**src/rtl/mig_app_arbiter.sv**
```systemverilog
// Write/read requester arbiter in front of a MIG native app interface.
// Round-robin on ties, read issue throttled by the outstanding-read count, MIG-side outputs registered.
module mig_app_arbiter #(
    parameter  int unsigned MAX_RD_OUT = 8,
    localparam int unsigned ADDR_W     = 29,
    localparam int unsigned DATA_W     = 256,
    localparam int unsigned MASK_W     = 32,
    localparam int unsigned CNT_W      = 4
) (
    input  logic              ui_clk,
    input  logic              ui_clk_sync_rst,
    input  logic              init_calib_complete,
    input  logic              w_req,
    input  logic [ADDR_W-1:0] w_addr,
    input  logic [DATA_W-1:0] w_data,
    output logic              w_ack,
    input  logic              r_req,
    input  logic [ADDR_W-1:0] r_addr,
    output logic              r_ack,
    output logic [DATA_W-1:0] r_data,
    output logic              r_valid,
    output logic [CNT_W-1:0]  rd_outstanding,
    output logic [ADDR_W-1:0] app_addr,
    output logic [2:0]        app_cmd,
    output logic              app_en,
    output logic [DATA_W-1:0] app_wdf_data,
    output logic              app_wdf_wren,
    output logic              app_wdf_end,
    output logic [MASK_W-1:0] app_wdf_mask,
    input  logic              app_rdy,
    input  logic              app_wdf_rdy,
    input  logic [DATA_W-1:0] app_rd_data,
    input  logic              app_rd_data_valid
);

    localparam logic [2:0]        CMD_WR     = 3'b000;
    localparam logic [2:0]        CMD_RD     = 3'b001;
    localparam logic [CNT_W-1:0]  RD_LIMIT   = CNT_W'(MAX_RD_OUT);
    localparam logic [CNT_W-1:0]  CNT_MAX    = '1;
    localparam logic [ADDR_W-1:0] BURST_MASK = ~ADDR_W'(7);

    typedef enum logic [1:0] {S_INIT, S_IDLE, S_WR, S_RD} state_t;

    state_t              state, state_d;
    logic                wr_first, wr_first_d;
    logic                app_en_d, app_wdf_wren_d, app_wdf_end_d;
    logic [ADDR_W-1:0]   app_addr_d;
    logic [2:0]          app_cmd_d;
    logic [DATA_W-1:0]   app_wdf_data_d;
    logic                w_ack_d, r_ack_d;
    logic [CNT_W-1:0]    rd_outstanding_d;

    logic rd_elig_c, grant_w_c, grant_r_c;
    logic wr_cmd_done_c, wr_data_done_c, rd_accept_c;

    // Arbitration: wr_first set means the write side wins the next tie
    assign rd_elig_c      = r_req && (rd_outstanding < RD_LIMIT);
    assign grant_w_c      = (state == S_IDLE) && init_calib_complete && w_req &&
                            (!rd_elig_c || wr_first);
    assign grant_r_c      = (state == S_IDLE) && init_calib_complete && rd_elig_c &&
                            (!w_req || !wr_first);
    assign wr_cmd_done_c  = !app_en || app_rdy;
    assign wr_data_done_c = !app_wdf_wren || app_wdf_rdy;
    assign rd_accept_c    = (state == S_RD) && app_en && app_rdy;

    assign app_wdf_mask   = '0;

    always_ff @(posedge ui_clk or posedge ui_clk_sync_rst) begin
        if (ui_clk_sync_rst) state <= S_INIT;
        else                 state <= state_d;
    end

    always_comb begin
        state_d = state;
        case (state)
            S_INIT: if (init_calib_complete) state_d = S_IDLE;
            S_IDLE: begin
                if (!init_calib_complete) state_d = S_INIT;
                else if (grant_w_c)       state_d = S_WR;
                else if (grant_r_c)       state_d = S_RD;
            end
            S_WR:   if (wr_cmd_done_c && wr_data_done_c) state_d = S_IDLE;
            S_RD:   if (rd_accept_c) state_d = S_IDLE;
            default: state_d = S_INIT;
        endcase
    end

    // Next values of the registered MIG-side and ack outputs
    always_comb begin
        app_en_d       = app_en;
        app_wdf_wren_d = app_wdf_wren;
        app_wdf_end_d  = app_wdf_end;
        app_addr_d     = app_addr;
        app_cmd_d      = app_cmd;
        app_wdf_data_d = app_wdf_data;
        w_ack_d        = 1'b0;
        r_ack_d        = 1'b0;
        wr_first_d     = wr_first;
        case (state)
            S_IDLE: begin
                if (grant_w_c) begin
                    app_en_d       = 1'b1;
                    app_wdf_wren_d = 1'b1;
                    app_wdf_end_d  = 1'b1;
                    app_cmd_d      = CMD_WR;
                    app_addr_d     = w_addr & BURST_MASK;
                    app_wdf_data_d = w_data;
                    wr_first_d     = 1'b0;
                end else if (grant_r_c) begin
                    app_en_d       = 1'b1;
                    app_cmd_d      = CMD_RD;
                    app_addr_d     = r_addr & BURST_MASK;
                    wr_first_d     = 1'b1;
                end
            end
            S_WR: begin
                // Command and data channels retire independently
                if (app_en && app_rdy) app_en_d = 1'b0;
                if (app_wdf_wren && app_wdf_rdy) begin
                    app_wdf_wren_d = 1'b0;
                    app_wdf_end_d  = 1'b0;
                end
                if (wr_cmd_done_c && wr_data_done_c) w_ack_d = 1'b1;
            end
            S_RD: begin
                if (rd_accept_c) begin
                    app_en_d = 1'b0;
                    r_ack_d  = 1'b1;
                end
            end
            default: begin
                app_en_d       = 1'b0;
                app_wdf_wren_d = 1'b0;
                app_wdf_end_d  = 1'b0;
            end
        endcase
    end

    // Outstanding reads: saturating, beats with nothing outstanding are not counted
    always_comb begin
        rd_outstanding_d = rd_outstanding;
        if (rd_accept_c && !app_rd_data_valid) begin
            if (rd_outstanding != CNT_MAX) rd_outstanding_d = rd_outstanding + CNT_W'(1);
        end else if (!rd_accept_c && app_rd_data_valid) begin
            if (rd_outstanding != '0) rd_outstanding_d = rd_outstanding - CNT_W'(1);
        end
    end

    always_ff @(posedge ui_clk or posedge ui_clk_sync_rst) begin
        if (ui_clk_sync_rst) begin
            app_en         <= 1'b0;
            app_wdf_wren   <= 1'b0;
            app_wdf_end    <= 1'b0;
            app_addr       <= '0;
            app_cmd        <= '0;
            app_wdf_data   <= '0;
            w_ack          <= 1'b0;
            r_ack          <= 1'b0;
            r_valid        <= 1'b0;
            r_data         <= '0;
            rd_outstanding <= '0;
            wr_first       <= 1'b1;
        end else begin
            app_en         <= app_en_d;
            app_wdf_wren   <= app_wdf_wren_d;
            app_wdf_end    <= app_wdf_end_d;
            app_addr       <= app_addr_d;
            app_cmd        <= app_cmd_d;
            app_wdf_data   <= app_wdf_data_d;
            w_ack          <= w_ack_d;
            r_ack          <= r_ack_d;
            r_valid        <= app_rd_data_valid;
            r_data         <= app_rd_data;
            rd_outstanding <= rd_outstanding_d;
            wr_first       <= wr_first_d;
        end
    end

endmodule

```
**config.mk**
```make
export PLATFORM = ihp-sg13g2
export DESIGN_NAME = mig_app_arbiter
export DESIGN_NICKNAME = d
export VERILOG_FILES = /design/src/rtl/mig_app_arbiter.sv
export SDC_FILE = /design/constraint.sdc
export NUM_CORES = 1
export LEC_CHECK = 0
export BUFFER_PORTS_ARGS = -buffer_cell sg13g2_buf_4
export CELL_PAD_IN_SITES_DETAIL_PLACEMENT = 1
export CELL_PAD_IN_SITES_GLOBAL_PLACEMENT = 1
export CORE_ASPECT_RATIO = 1.5
export CORE_MARGIN = 24
export CORE_UTILIZATION = 30
export CTS_CLUSTER_DIAMETER = 100
export DETAILED_ROUTE_END_ITERATION = 10
export GPL_TIMING_DRIVEN = 1
export PLACE_DENSITY = 0.67
export SLEW_MARGIN = 30
export SYNTH_ARGS = -nofsm -noshare
export SYNTH_HDL_FRONTEND = slang
export SYNTH_SLANG_ARGS = --single-unit
export TNS_END_PERCENT = 1
```
**constraint.sdc**
```tcl
create_clock -name ui_clk -period 31.6 [get_ports ui_clk]
set_clock_uncertainty 0.2 [all_clocks]
set_input_delay 1.58 -clock ui_clk [delete_from_list [all_inputs] [get_ports ui_clk]]
set_output_delay 1.58 -clock ui_clk [all_outputs]
set_load 0.03 [all_outputs]
```
==> impl_metrics.toml, run 1 <==
[status]
run_status = "finished, violations left"
failed_checks = "max-fanout violations"

[die]
floorplan.tapcells = 0
pin_count = 1164
die_area_um2 = 153000
fp-row-count = 110
core_region_area_um2 = 116000
floorplan.initialDensity = 0.303
fp.dieW_um = 327
dieHeight_um = 467

[power]
p_int_mw = 1.98
power.switching_uw = 667
net_sw_frac = 0.251
comb_power_share = 0.262
design_power_total_mw = 2.65
power_frac_seq = 0.484
max-vdd-ir-drop_uv = 1230
power-per-cell-area_nw_per_um2 = 47.9
power.leakage_nw = 4200
power.clock.fraction = 0.254

[place]
count_of_buffers_inserted_at_the_top_level_ports = 1120
post_detail_place_hpwl_um = 111000
place.detailed.instances = 2288
gp_congestion = 0.665
post_detailed_placement_cell_area_um2 = 50900

[clock_network]
worst_setup_hold_path_clk_slew_ns = 0.02
cts-buffers-inserted = 87
buffer_type_at_the_clock_tree_root = "buf_16"
clkSinkCount = 551
clk_latency_ns = 0.35
tritoncts = "built"
htree_num_levels = 4
cts_max_path_buffers = 3
cts_hold_repair.buffers = 0
post-cts-setup-buffer-count = 0
cts_resized = 0

[timing]
crit_path_time_final_ns = 3.78
rsz0062_at_grt = "no"
max_slew.worst_pin.slew_ns = 0.325
slew_violations = 0
timing.hold.ws_ns = 0.0961
timing.final.crit_share = 0.119
relSlewSlack = 0.871
setup-tns-final_ns = 0
pins_over_their_fanout_limit = 1
max_freq_mhz = 265
count_of_final_hold_check_violations = 0
total_of_endpoints_with_negative_setup_slack_in_the_final_report = 0

[logic_synthesis]
syn-instance-count = 1065
synth.yosys.seq_area_share = 0.769
postSynthRegisterBits = 551
dominant_register_cell_in_the_synthesized_netlist = "dfrbpq_1"
synth_warnings = 1
synthesis.area_per_instance_um2 = 33.0
summed_instance_area_of_the_synthesized_netlist_um2 = 35100
post_synth_num_cell_types = 26

[global_route]
grt_pass1_vias = 15211
grt_start_max_net_pins = 17
grt_usage = 0.106
grt-ovfl-total = 0
initial_antenna_violation_count = 0
global_route_wire_length_before_repair_um = 166000

[setup_path]
start_kind = "input port"
setup.worst_path.class = "in -> async"
critical_path_peak_fanout = 8
reg2reg_slack_ns = 29.03
critical_path_arrival_ns = 3.76
cp_data_required_time_ns = 31.59
worstSetupEndpointType = "async pin"

[routing]
detail_route.vias_per_cell = 5.55
drt_pass1_iterations = 4
route.detailed.drc = 0
detailroute.via_count = 13263
drtAntennaViolNets = 0
detail_route.wl_per_cell_um = 53.4
wl_um = 127000
drt-initial-drc-count = 623

[finish]
layout-drive-gt1-share = 0.511
area_delta_synth_final_pct = 57.6
filler_cell_count = 6873
multiInputGateArea_um2 = 5930
final_area_um2 = 55300
antenna-diode-count = 0
finish.net_count = 2955
final-seq-area_um2 = 27000
fin_cells = 2388

[worst_hold_path]
min-delay-path-class = "reg -> reg"

[run]
drv.max_cap_violation_count = 0
## synthesized netlist by cell type, types with 6 or more instances
library cell,count,area share
buf_8,9,0.0060
buf_1,44,0.0091
dfrbpq_1,551,0.77
mux2_1,256,0.13
buf_16,28,0.036
nand2_1,9,0.0019
o21ai_1,7,0.0018
a221oi_1,26,0.011
a21o_1,29,0.010
nand3_1,6,0.0016
nand3b_1,6,0.0022
a21oi_1,8,0.0021
inv_1,57,0.0088
## final cells by class
cell class	instances	area share
Sequential cell	551	0.488
Clock inverter	2	0.000230
Timing Repair Buffer	1273	0.314
Tie cell	37	0.00485
Inverter	58	0.00580
Clock buffer	98	0.0803
Multi-Input combinational cell	369	0.107
## worst paths after layout
kind	start	end	depth (start not counted)
min	wr_first$_DFFE_PP1P_	wr_first$_DFFE_PP1P_	2
max reg2reg	rd_outstanding[3]$_DFFE_PP0P_	app_wdf_data[66]$_DFFE_PP0P_	10
max in group ui_clk	r_req	app_wdf_data[66]$_DFFE_PP0P_	11
min in group asynchronous	ui_clk_sync_rst	r_data[62]$_DFF_PP0_	2
min reg2reg	wr_first$_DFFE_PP1P_	wr_first$_DFFE_PP1P_	2
max	ui_clk_sync_rst	r_data[209]$_DFF_PP0_	10
## cells in the final DEF (no fill, tap or decap), types with 2 or more instances in the layout
cell type / Yosys / final
a21o_1: 29 / 29
a21oi_1: 8 / 8
a221oi_1: 26 / 26
and2_1: 3 / 3
buf_1: 44 / 153
buf_16: 28 / 98
buf_4: 1 / 1120
dfrbpq_1: 551 / 551
inv_1: 57 / 58
mux2_1: 256 / 256
nand2_1: 9 / 9
nand2b_1: 4 / 4
nand3_1: 6 / 6
nand3b_1: 6 / 6
nand4_1: 3 / 3
nor2_1: 2 / 2
nor2b_1: 3 / 3
nor3_1: 4 / 4
o21ai_1: 7 / 7
tielo: 1 / 37
## critical path: stages
cell   delay [ns]
buf_4        0.06
inv_1        0.15
buf_1        0.27
buf_1        0.26
buf_1        0.21
buf_1        0.23
buf_1        0.28
buf_1        0.26
buf_1        0.24
buf_1        0.23
## sequential cells by signal, summed over array words and instances, names as in the netlist
name,cells
app_wdf_data,256
r_data,256
wr_first,1
app_wdf_end,1
w_ack,1
app_en,1
rd_outstanding,4
r_ack,1
state,2
r_valid,1
app_cmd,1
app_addr,26
## kinds of logic (layout without fill, tap and decap cells)
| kind of cell | count (synthesis) | after routing | synth area share |
|---|---|---|---|
| DFF | 551 | 551 | 0.769 |
| muxes | 256 | 256 | 0.132 |
| buffers and inverters | 144 | 1431 | 0.0619 |
| AOI/OAI and AO/OA | 71 | 71 | 0.0254 |
| and+or+nand+nor | 42 | 42 | 0.0112 |
| other | 1 | 37 | 0.000207 |
## stage by stage
stage	utilization	setup slack [ns]
2_1_floorplan	-	20.36
3_3_place_gp	0.439	27.46
3_5_place_dp	0.439	27.40
4_1_cts	0.477	27.79
5_1_grt	0.477	27.80
6_report	0.477	27.82
## metal layers
metal,track usage,up-vias,routed length [um],part of all wire
Metal1,-,6681,-,-
Metal2,0.240,6491,63500,0.50
Metal3,0.188,89,63300,0.50
Metal4,0,2,593,0.0047
Metal5,0,-,54,0.00042
## power groups by stage
stage                     registers [mW]  logic (mW)  clock network [mW]
final                               1.28       0.695               0.673
after global routing                1.30       0.728               0.704
after CTS                           1.29       0.702               0.675
after detailed placement            1.29       0.701                   0
after global placement              1.29       0.694                   0
after floorplan                     1.48       0.177                   0
No activity file was read; power rests on OpenSTA's default activity.
==> inputs of run 2 (changes only) <==
==> constraint.sdc (replaced) <==
create_clock -name ui_clk -period 3.95 [get_ports ui_clk]
set_clock_uncertainty 0.2 [all_clocks]
set_input_delay 0.1975 -clock ui_clk [delete_from_list [all_inputs] [get_ports ui_clk]]
set_output_delay 0.1975 -clock ui_clk [all_outputs]
set_load 0.03 [all_outputs]
==> run 2 against run 1 <==
Sequential share of layout area decreased by 7.1 points. Setup slack got worse by 27 ns. Largest power group unchanged. Critical path depth stayed put. Clock power rose to 8.2 times the previous value. The flow still finishes with violations (max-fanout violations). Routed wire length up 28%. Critical path type is now in -> reg.
==> impl_metrics.toml, run 2 (synthesized netlist as in run 1, its figures left out) <==
[finish]
finish.net_count = 3532
final_cell_mix = "1,120 x buf_4, 570 x dlygate4sd3_1, 551 x dfrbpq_1"
layout-drive-gt1-share = 0.413
area_delta_synth_final_pct = 84.4
filler_cell_count = 6489
largestRegisters = "app_wdf_data (256), r_data (256), app_addr (26)"
layout.cells.most_common = "buf_4"
multiInputGateArea_um2 = 5930
postLayoutCoreUtil = 0.558
final-seq-area_um2 = 27000

[status]
run_status = "finished, violations left"
failed_checks = "max-fanout violations"

[setup_path]
cp-endpoint = "app_addr[16]$_DFFE_PP0P_"
worst_r2r_path_depth = 8
reg2reg_slack_ns = 1.27
setup.worst_path.class = "in -> reg"
cp_data_required_time_ns = 3.97
critical_path_peak_fanout = 8
critical_path_arrival_ns = 2.76
worstReg2RegStart = "rd_outstanding[3]$_DFFE_PP0P_"
critical_path.startpoint = "init_calib_complete"
start_kind = "input port"
worstSetupEndpointType = "flop"
regToRegEndpoint = "app_addr[16]$_DFFE_PP0P_"

[routing]
detail_route.vias_per_cell = 5.72
drt-initial-drc-count = 957
drt_pass1_iterations = 4
route.metal3.wl_um = 72300
detail_route.wl_per_cell_um = 54.8
dr_wl_metal4_um = 2600
route.detailed.drc = 0
drt-metal2-wl_um = 87700
drtAntennaViolNets = 0
detailroute.via_count = 16976
wl_um = 163000

[timing]
crit_path_time_final_ns = 2.75
max_slew.worst_pin.slew_ns = 0.882
setup-tns-final_ns = 0
pins_over_their_fanout_limit = 1
finalWorstSetupSlack_ns = 1.20
timing.hold.ws_ns = 0.0838
rsz0062_at_grt = "no"
relSlewSlack = 0.648
timing.final.crit_share = 0.695
max_freq_mhz = 364
total_of_endpoints_with_negative_setup_slack_in_the_final_report = 0
slew_violations = 0
count_of_final_hold_check_violations = 0

[die]
core_region_area_um2 = 116000
dieHeight_um = 467
floorplan.tapcells = 0
floorplan.initialDensity = 0.303
die_area_um2 = 153000
fp-row-count = 110
pin_count = 1164
fp.dieW_um = 327

[worst_hold_path]
min-delay-path-class = "in -> reg"

[clock_network]
cts_resized = 0
clk_latency_ns = 0.33
cts_max_path_buffers = 3
worst_setup_hold_path_clk_slew_ns = 0.03
clkSinkCount = 551
tritoncts = "built"
cts-buffers-inserted = 87
buffer_type_at_the_clock_tree_root = "buf_16"
htree_num_levels = 4
post-cts-setup-buffer-count = 0

[power]
power.leakage_nw = 3720
power-per-cell-area_nw_per_um2 = 342
design_power_total_mw = 22.1
max-vdd-ir-drop_uv = 5150

[global_route]
grt_pass1_vias = 18099
grt_start_max_net_pins = 17
global_route_wire_length_before_repair_um = 200000
initial_antenna_violation_count = 1
grt_usage = 0.126
grt-ovfl-total = 0

[place]
count_of_buffers_inserted_at_the_top_level_ports = 1120
gp_congestion = 0.670
post_detail_place_hpwl_um = 111000
preCtsSetupSlack_ns = 1.42

[run]
drv.max_cap_violation_count = 0
run 2: worst min path at each step:
stage / start / endpoint / depth (start not counted)
floorplan: app_rd_data[0] / r_data[0]$_DFF_PP0_ / 0
global placement: wr_first$_DFFE_PP1P_ / wr_first$_DFFE_PP1P_ / 2
detailed placement: app_rd_data[16] / r_data[16]$_DFF_PP0_ / 1
CTS: w_data[121] / app_wdf_data[121]$_DFFE_PP0P_ / 2
global route: app_rd_data[22] / r_data[22]$_DFF_PP0_ / 2
finish: w_req / state[1]$_DFFE_PP0P_ / 4
run 2: area by class of cell:
type	instances	share of cell area
Sequential cell	551	0.417
Timing Repair Buffer	1850	0.413
Multi-Input combinational cell	369	0.0916
Clock buffer	98	0.0687
Inverter	58	0.00505
Tie cell	37	0.00415
Clock inverter	3	0.000280
Antenna cell	1	0.0000841
run 2: critical path, cell delays in order:
cell	delay, ns
dlygate4sd3_1	0.38
buf_4	0.11
nor2b_2	0.11
nand4_1	0.73
buf_8	0.26
buf_1	0.13
buf_1	0.16
a221oi_1	0.19
dlygate4sd3_1	0.42
a21o_1	0.07
run 2: per-stage QoR:
stage                     instances  instance area [um2]
after global routing           2967                64700
after global placement         2295                51000
final                          2967                64700
after floorplan                1101                35400
after CTS                      2876                63300
after detailed placement       2295                51000
run 2: what timing repair did:
item	4_1_cts	5_1_grt
hold buffers	480	90
endpoints found under the setup margin	0	0
hold endpoints to repair	545	65
run 2: power breakdown:
part | internal (mW) | total (mW) | switching (mW)
Clock | 3.60 | 5.50 | 1.90
Sequential | 9.63 | 10.4 | 0.765
Combinational | 2.95 | 6.22 | 3.27
run 2: metal layers:
layer,vias to the layer above,GRT usage,part of all wire
Metal1,7841,-,-
Metal2,8844,0.308,0.54
Metal3,285,0.206,0.44
Metal4,6,0.00131,0.016
Metal5,-,0,0.00025
==> inputs of run 3 (changes only) <==
==> constraint.sdc (replaced) <==
create_clock -name ui_clk -period 2.8 [get_ports ui_clk]
set_clock_uncertainty 0.2 [all_clocks]
set_input_delay 0.14 -clock ui_clk [delete_from_list [all_inputs] [get_ports ui_clk]]
set_output_delay 0.14 -clock ui_clk [all_outputs]
set_load 0.03 [all_outputs]
==> run 3 against run 2 <==
The flow still finishes with violations (max-fanout violations). Via count grew 6.4%. Die area is the same. Clock power grew 43%. Register-to-register slack lost 0.67 ns.
==> impl_metrics.toml, run 3 (synthesized netlist as in run 1, its figures left out) <==
[status]
run_status = "finished, violations left"
failed_checks = "max-fanout violations"

[finish]
postLayoutCoreUtil = 0.577
layout-drive-gt1-share = 0.399
final_cell_mix = "1,123 x buf_4, 691 x dlygate4sd3_1, 551 x dfrbpq_1"
largestRegisters = "app_wdf_data (256), r_data (256), app_addr (26)"
finish.net_count = 3662
area_delta_synth_final_pct = 90.5
layout.cells.most_common = "buf_4"
filler_cell_count = 6402

[power]
power.leakage_nw = 3610
design_power_total_mw = 31.5
max-vdd-ir-drop_uv = 8280
power-per-cell-area_nw_per_um2 = 471

[setup_path]
setup.worst_path.class = "in -> reg"
worst_r2r_path_depth = 8
cp_data_required_time_ns = 2.82
critical_path_arrival_ns = 2.25
start_kind = "input port"
critical_path_peak_fanout = 6
worstSetupEndpointType = "flop"

[clock_network]
cts-buffers-inserted = 88
clk_latency_ns = 0.34
post-cts-setup-buffer-count = 0
buffer_type_at_the_clock_tree_root = "buf_16"
cts_hold_repair.buffers = 482
tritoncts = "built"
worst_setup_hold_path_clk_slew_ns = 0.03
htree_num_levels = 4
clkSinkCount = 551
cts_resized = 0
cts_max_path_buffers = 3

[die]
fp.dieW_um = 327
die_area_um2 = 153000
floorplan.tapcells = 0
core_region_area_um2 = 116000
dieHeight_um = 467
fp-row-count = 110
pin_count = 1164
floorplan.initialDensity = 0.303

[timing]
max_slew.worst_pin.slew_ns = 0.341
timing.final.crit_share = 0.796
slew_violations = 0
crit_path_time_final_ns = 2.23
total_of_endpoints_with_negative_setup_slack_in_the_final_report = 0
max_freq_mhz = 449
relSlewSlack = 0.864
pins_over_their_fanout_limit = 1
timing.hold.ws_ns = 0.0766
setup-tns-final_ns = 0
finalWorstSetupSlack_ns = 0.572
rsz0062_at_grt = "no"
count_of_final_hold_check_violations = 0

[routing]
drtAntennaViolNets = 0
wl_um = 170000
route.detailed.drc = 0
drt-initial-drc-count = 1296
drt_pass1_iterations = 4
detail_route.vias_per_cell = 5.83
detailroute.via_count = 18068
detail_route.wl_per_cell_um = 55.0

[global_route]
grt-ovfl-total = 0
grt_pass1_vias = 18279
global_route_wire_length_before_repair_um = 201000
grt_start_max_net_pins = 17
grt_usage = 0.126
initial_antenna_violation_count = 3

[place]
gp_congestion = 0.674
post_detail_place_hpwl_um = 108000
count_of_buffers_inserted_at_the_top_level_ports = 1120
preCtsSetupSlack_ns = 0.928

[run]
drv.max_cap_violation_count = 0

[worst_hold_path]
holdPathStages = 2
min-delay-path-class = "in -> reg"
-- run 3: path summary, 6_finish.rpt --
| kind | start | end | slack, ns |
|---|---|---|---|
| worst max register to register | rd_outstanding[3]$_DFFE_PP0P_ | app_addr[4]$_DFFE_PP0P_ | 0.60 |
| worst min-delay path | app_rd_data[151] | r_data[151]$_DFF_PP0_ | 0.08 |
| max in group asynchronous | ui_clk_sync_rst | r_data[165]$_DFF_PP0_ | 1.12 |
| worst min register to register | wr_first$_DFFE_PP1P_ | wr_first$_DFFE_PP1P_ | 0.10 |
| min in group asynchronous | ui_clk_sync_rst | rd_outstanding[0]$_DFFE_PP0P_ | 0.40 |
| worst max-delay path | r_req | app_addr[4]$_DFFE_PP0P_ | 0.57 |
-- run 3: cell type report --
type                            instances  area (um2)  area share
Multi-Input combinational cell        369        5930      0.0887
Clock inverter                          2        10.9    0.000163
Clock buffer                          100        4510      0.0675
Tie cell                               37         269     0.00401
Sequential cell                       551       27000       0.404
Antenna cell                            1        5.44   0.0000814
Timing Repair Buffer                 1979       28800       0.431
Inverter                               58         334     0.00499
-- run 3: power breakdown --
part / internal [mW] / switching, mW / total [mW]
logic: 4.28 / 4.64 / 8.91
registers: 13.6 / 1.14 / 14.7
clock network: 5.16 / 2.73 / 7.89
-- run 3: worst max-delay path: stages --
cell and delay [ns]:
dlygate4sd3_1 0.39, buf_4 0.11, nand3b_1 0.15, and2_1 0.20
buf_1 0.17, buf_1 0.18, buf_1 0.17, a221oi_1 0.21
dlygate4sd3_1 0.43, a21o_1 0.09
-- run 3: stage by stage --
step,std cells,area (um2)
6_report,3097,66900
3_5_place_dp,2303,51100
4_1_cts,2887,63500
5_1_grt,3097,66900
3_3_place_gp,2303,51100
2_1_floorplan,1101,35400
-- run 3: metal layers --
| layer | GRT usage | wire [um] | up-vias |
|---|---|---|---|
| Metal5 | 0.0000895 | 109 | - |
| Metal4 | 0.00231 | 4200 | 8 |
| Metal1 | - | - | 8086 |
| Metal3 | 0.203 | 73600 | 408 |
| Metal2 | 0.310 | 92400 | 9566 |
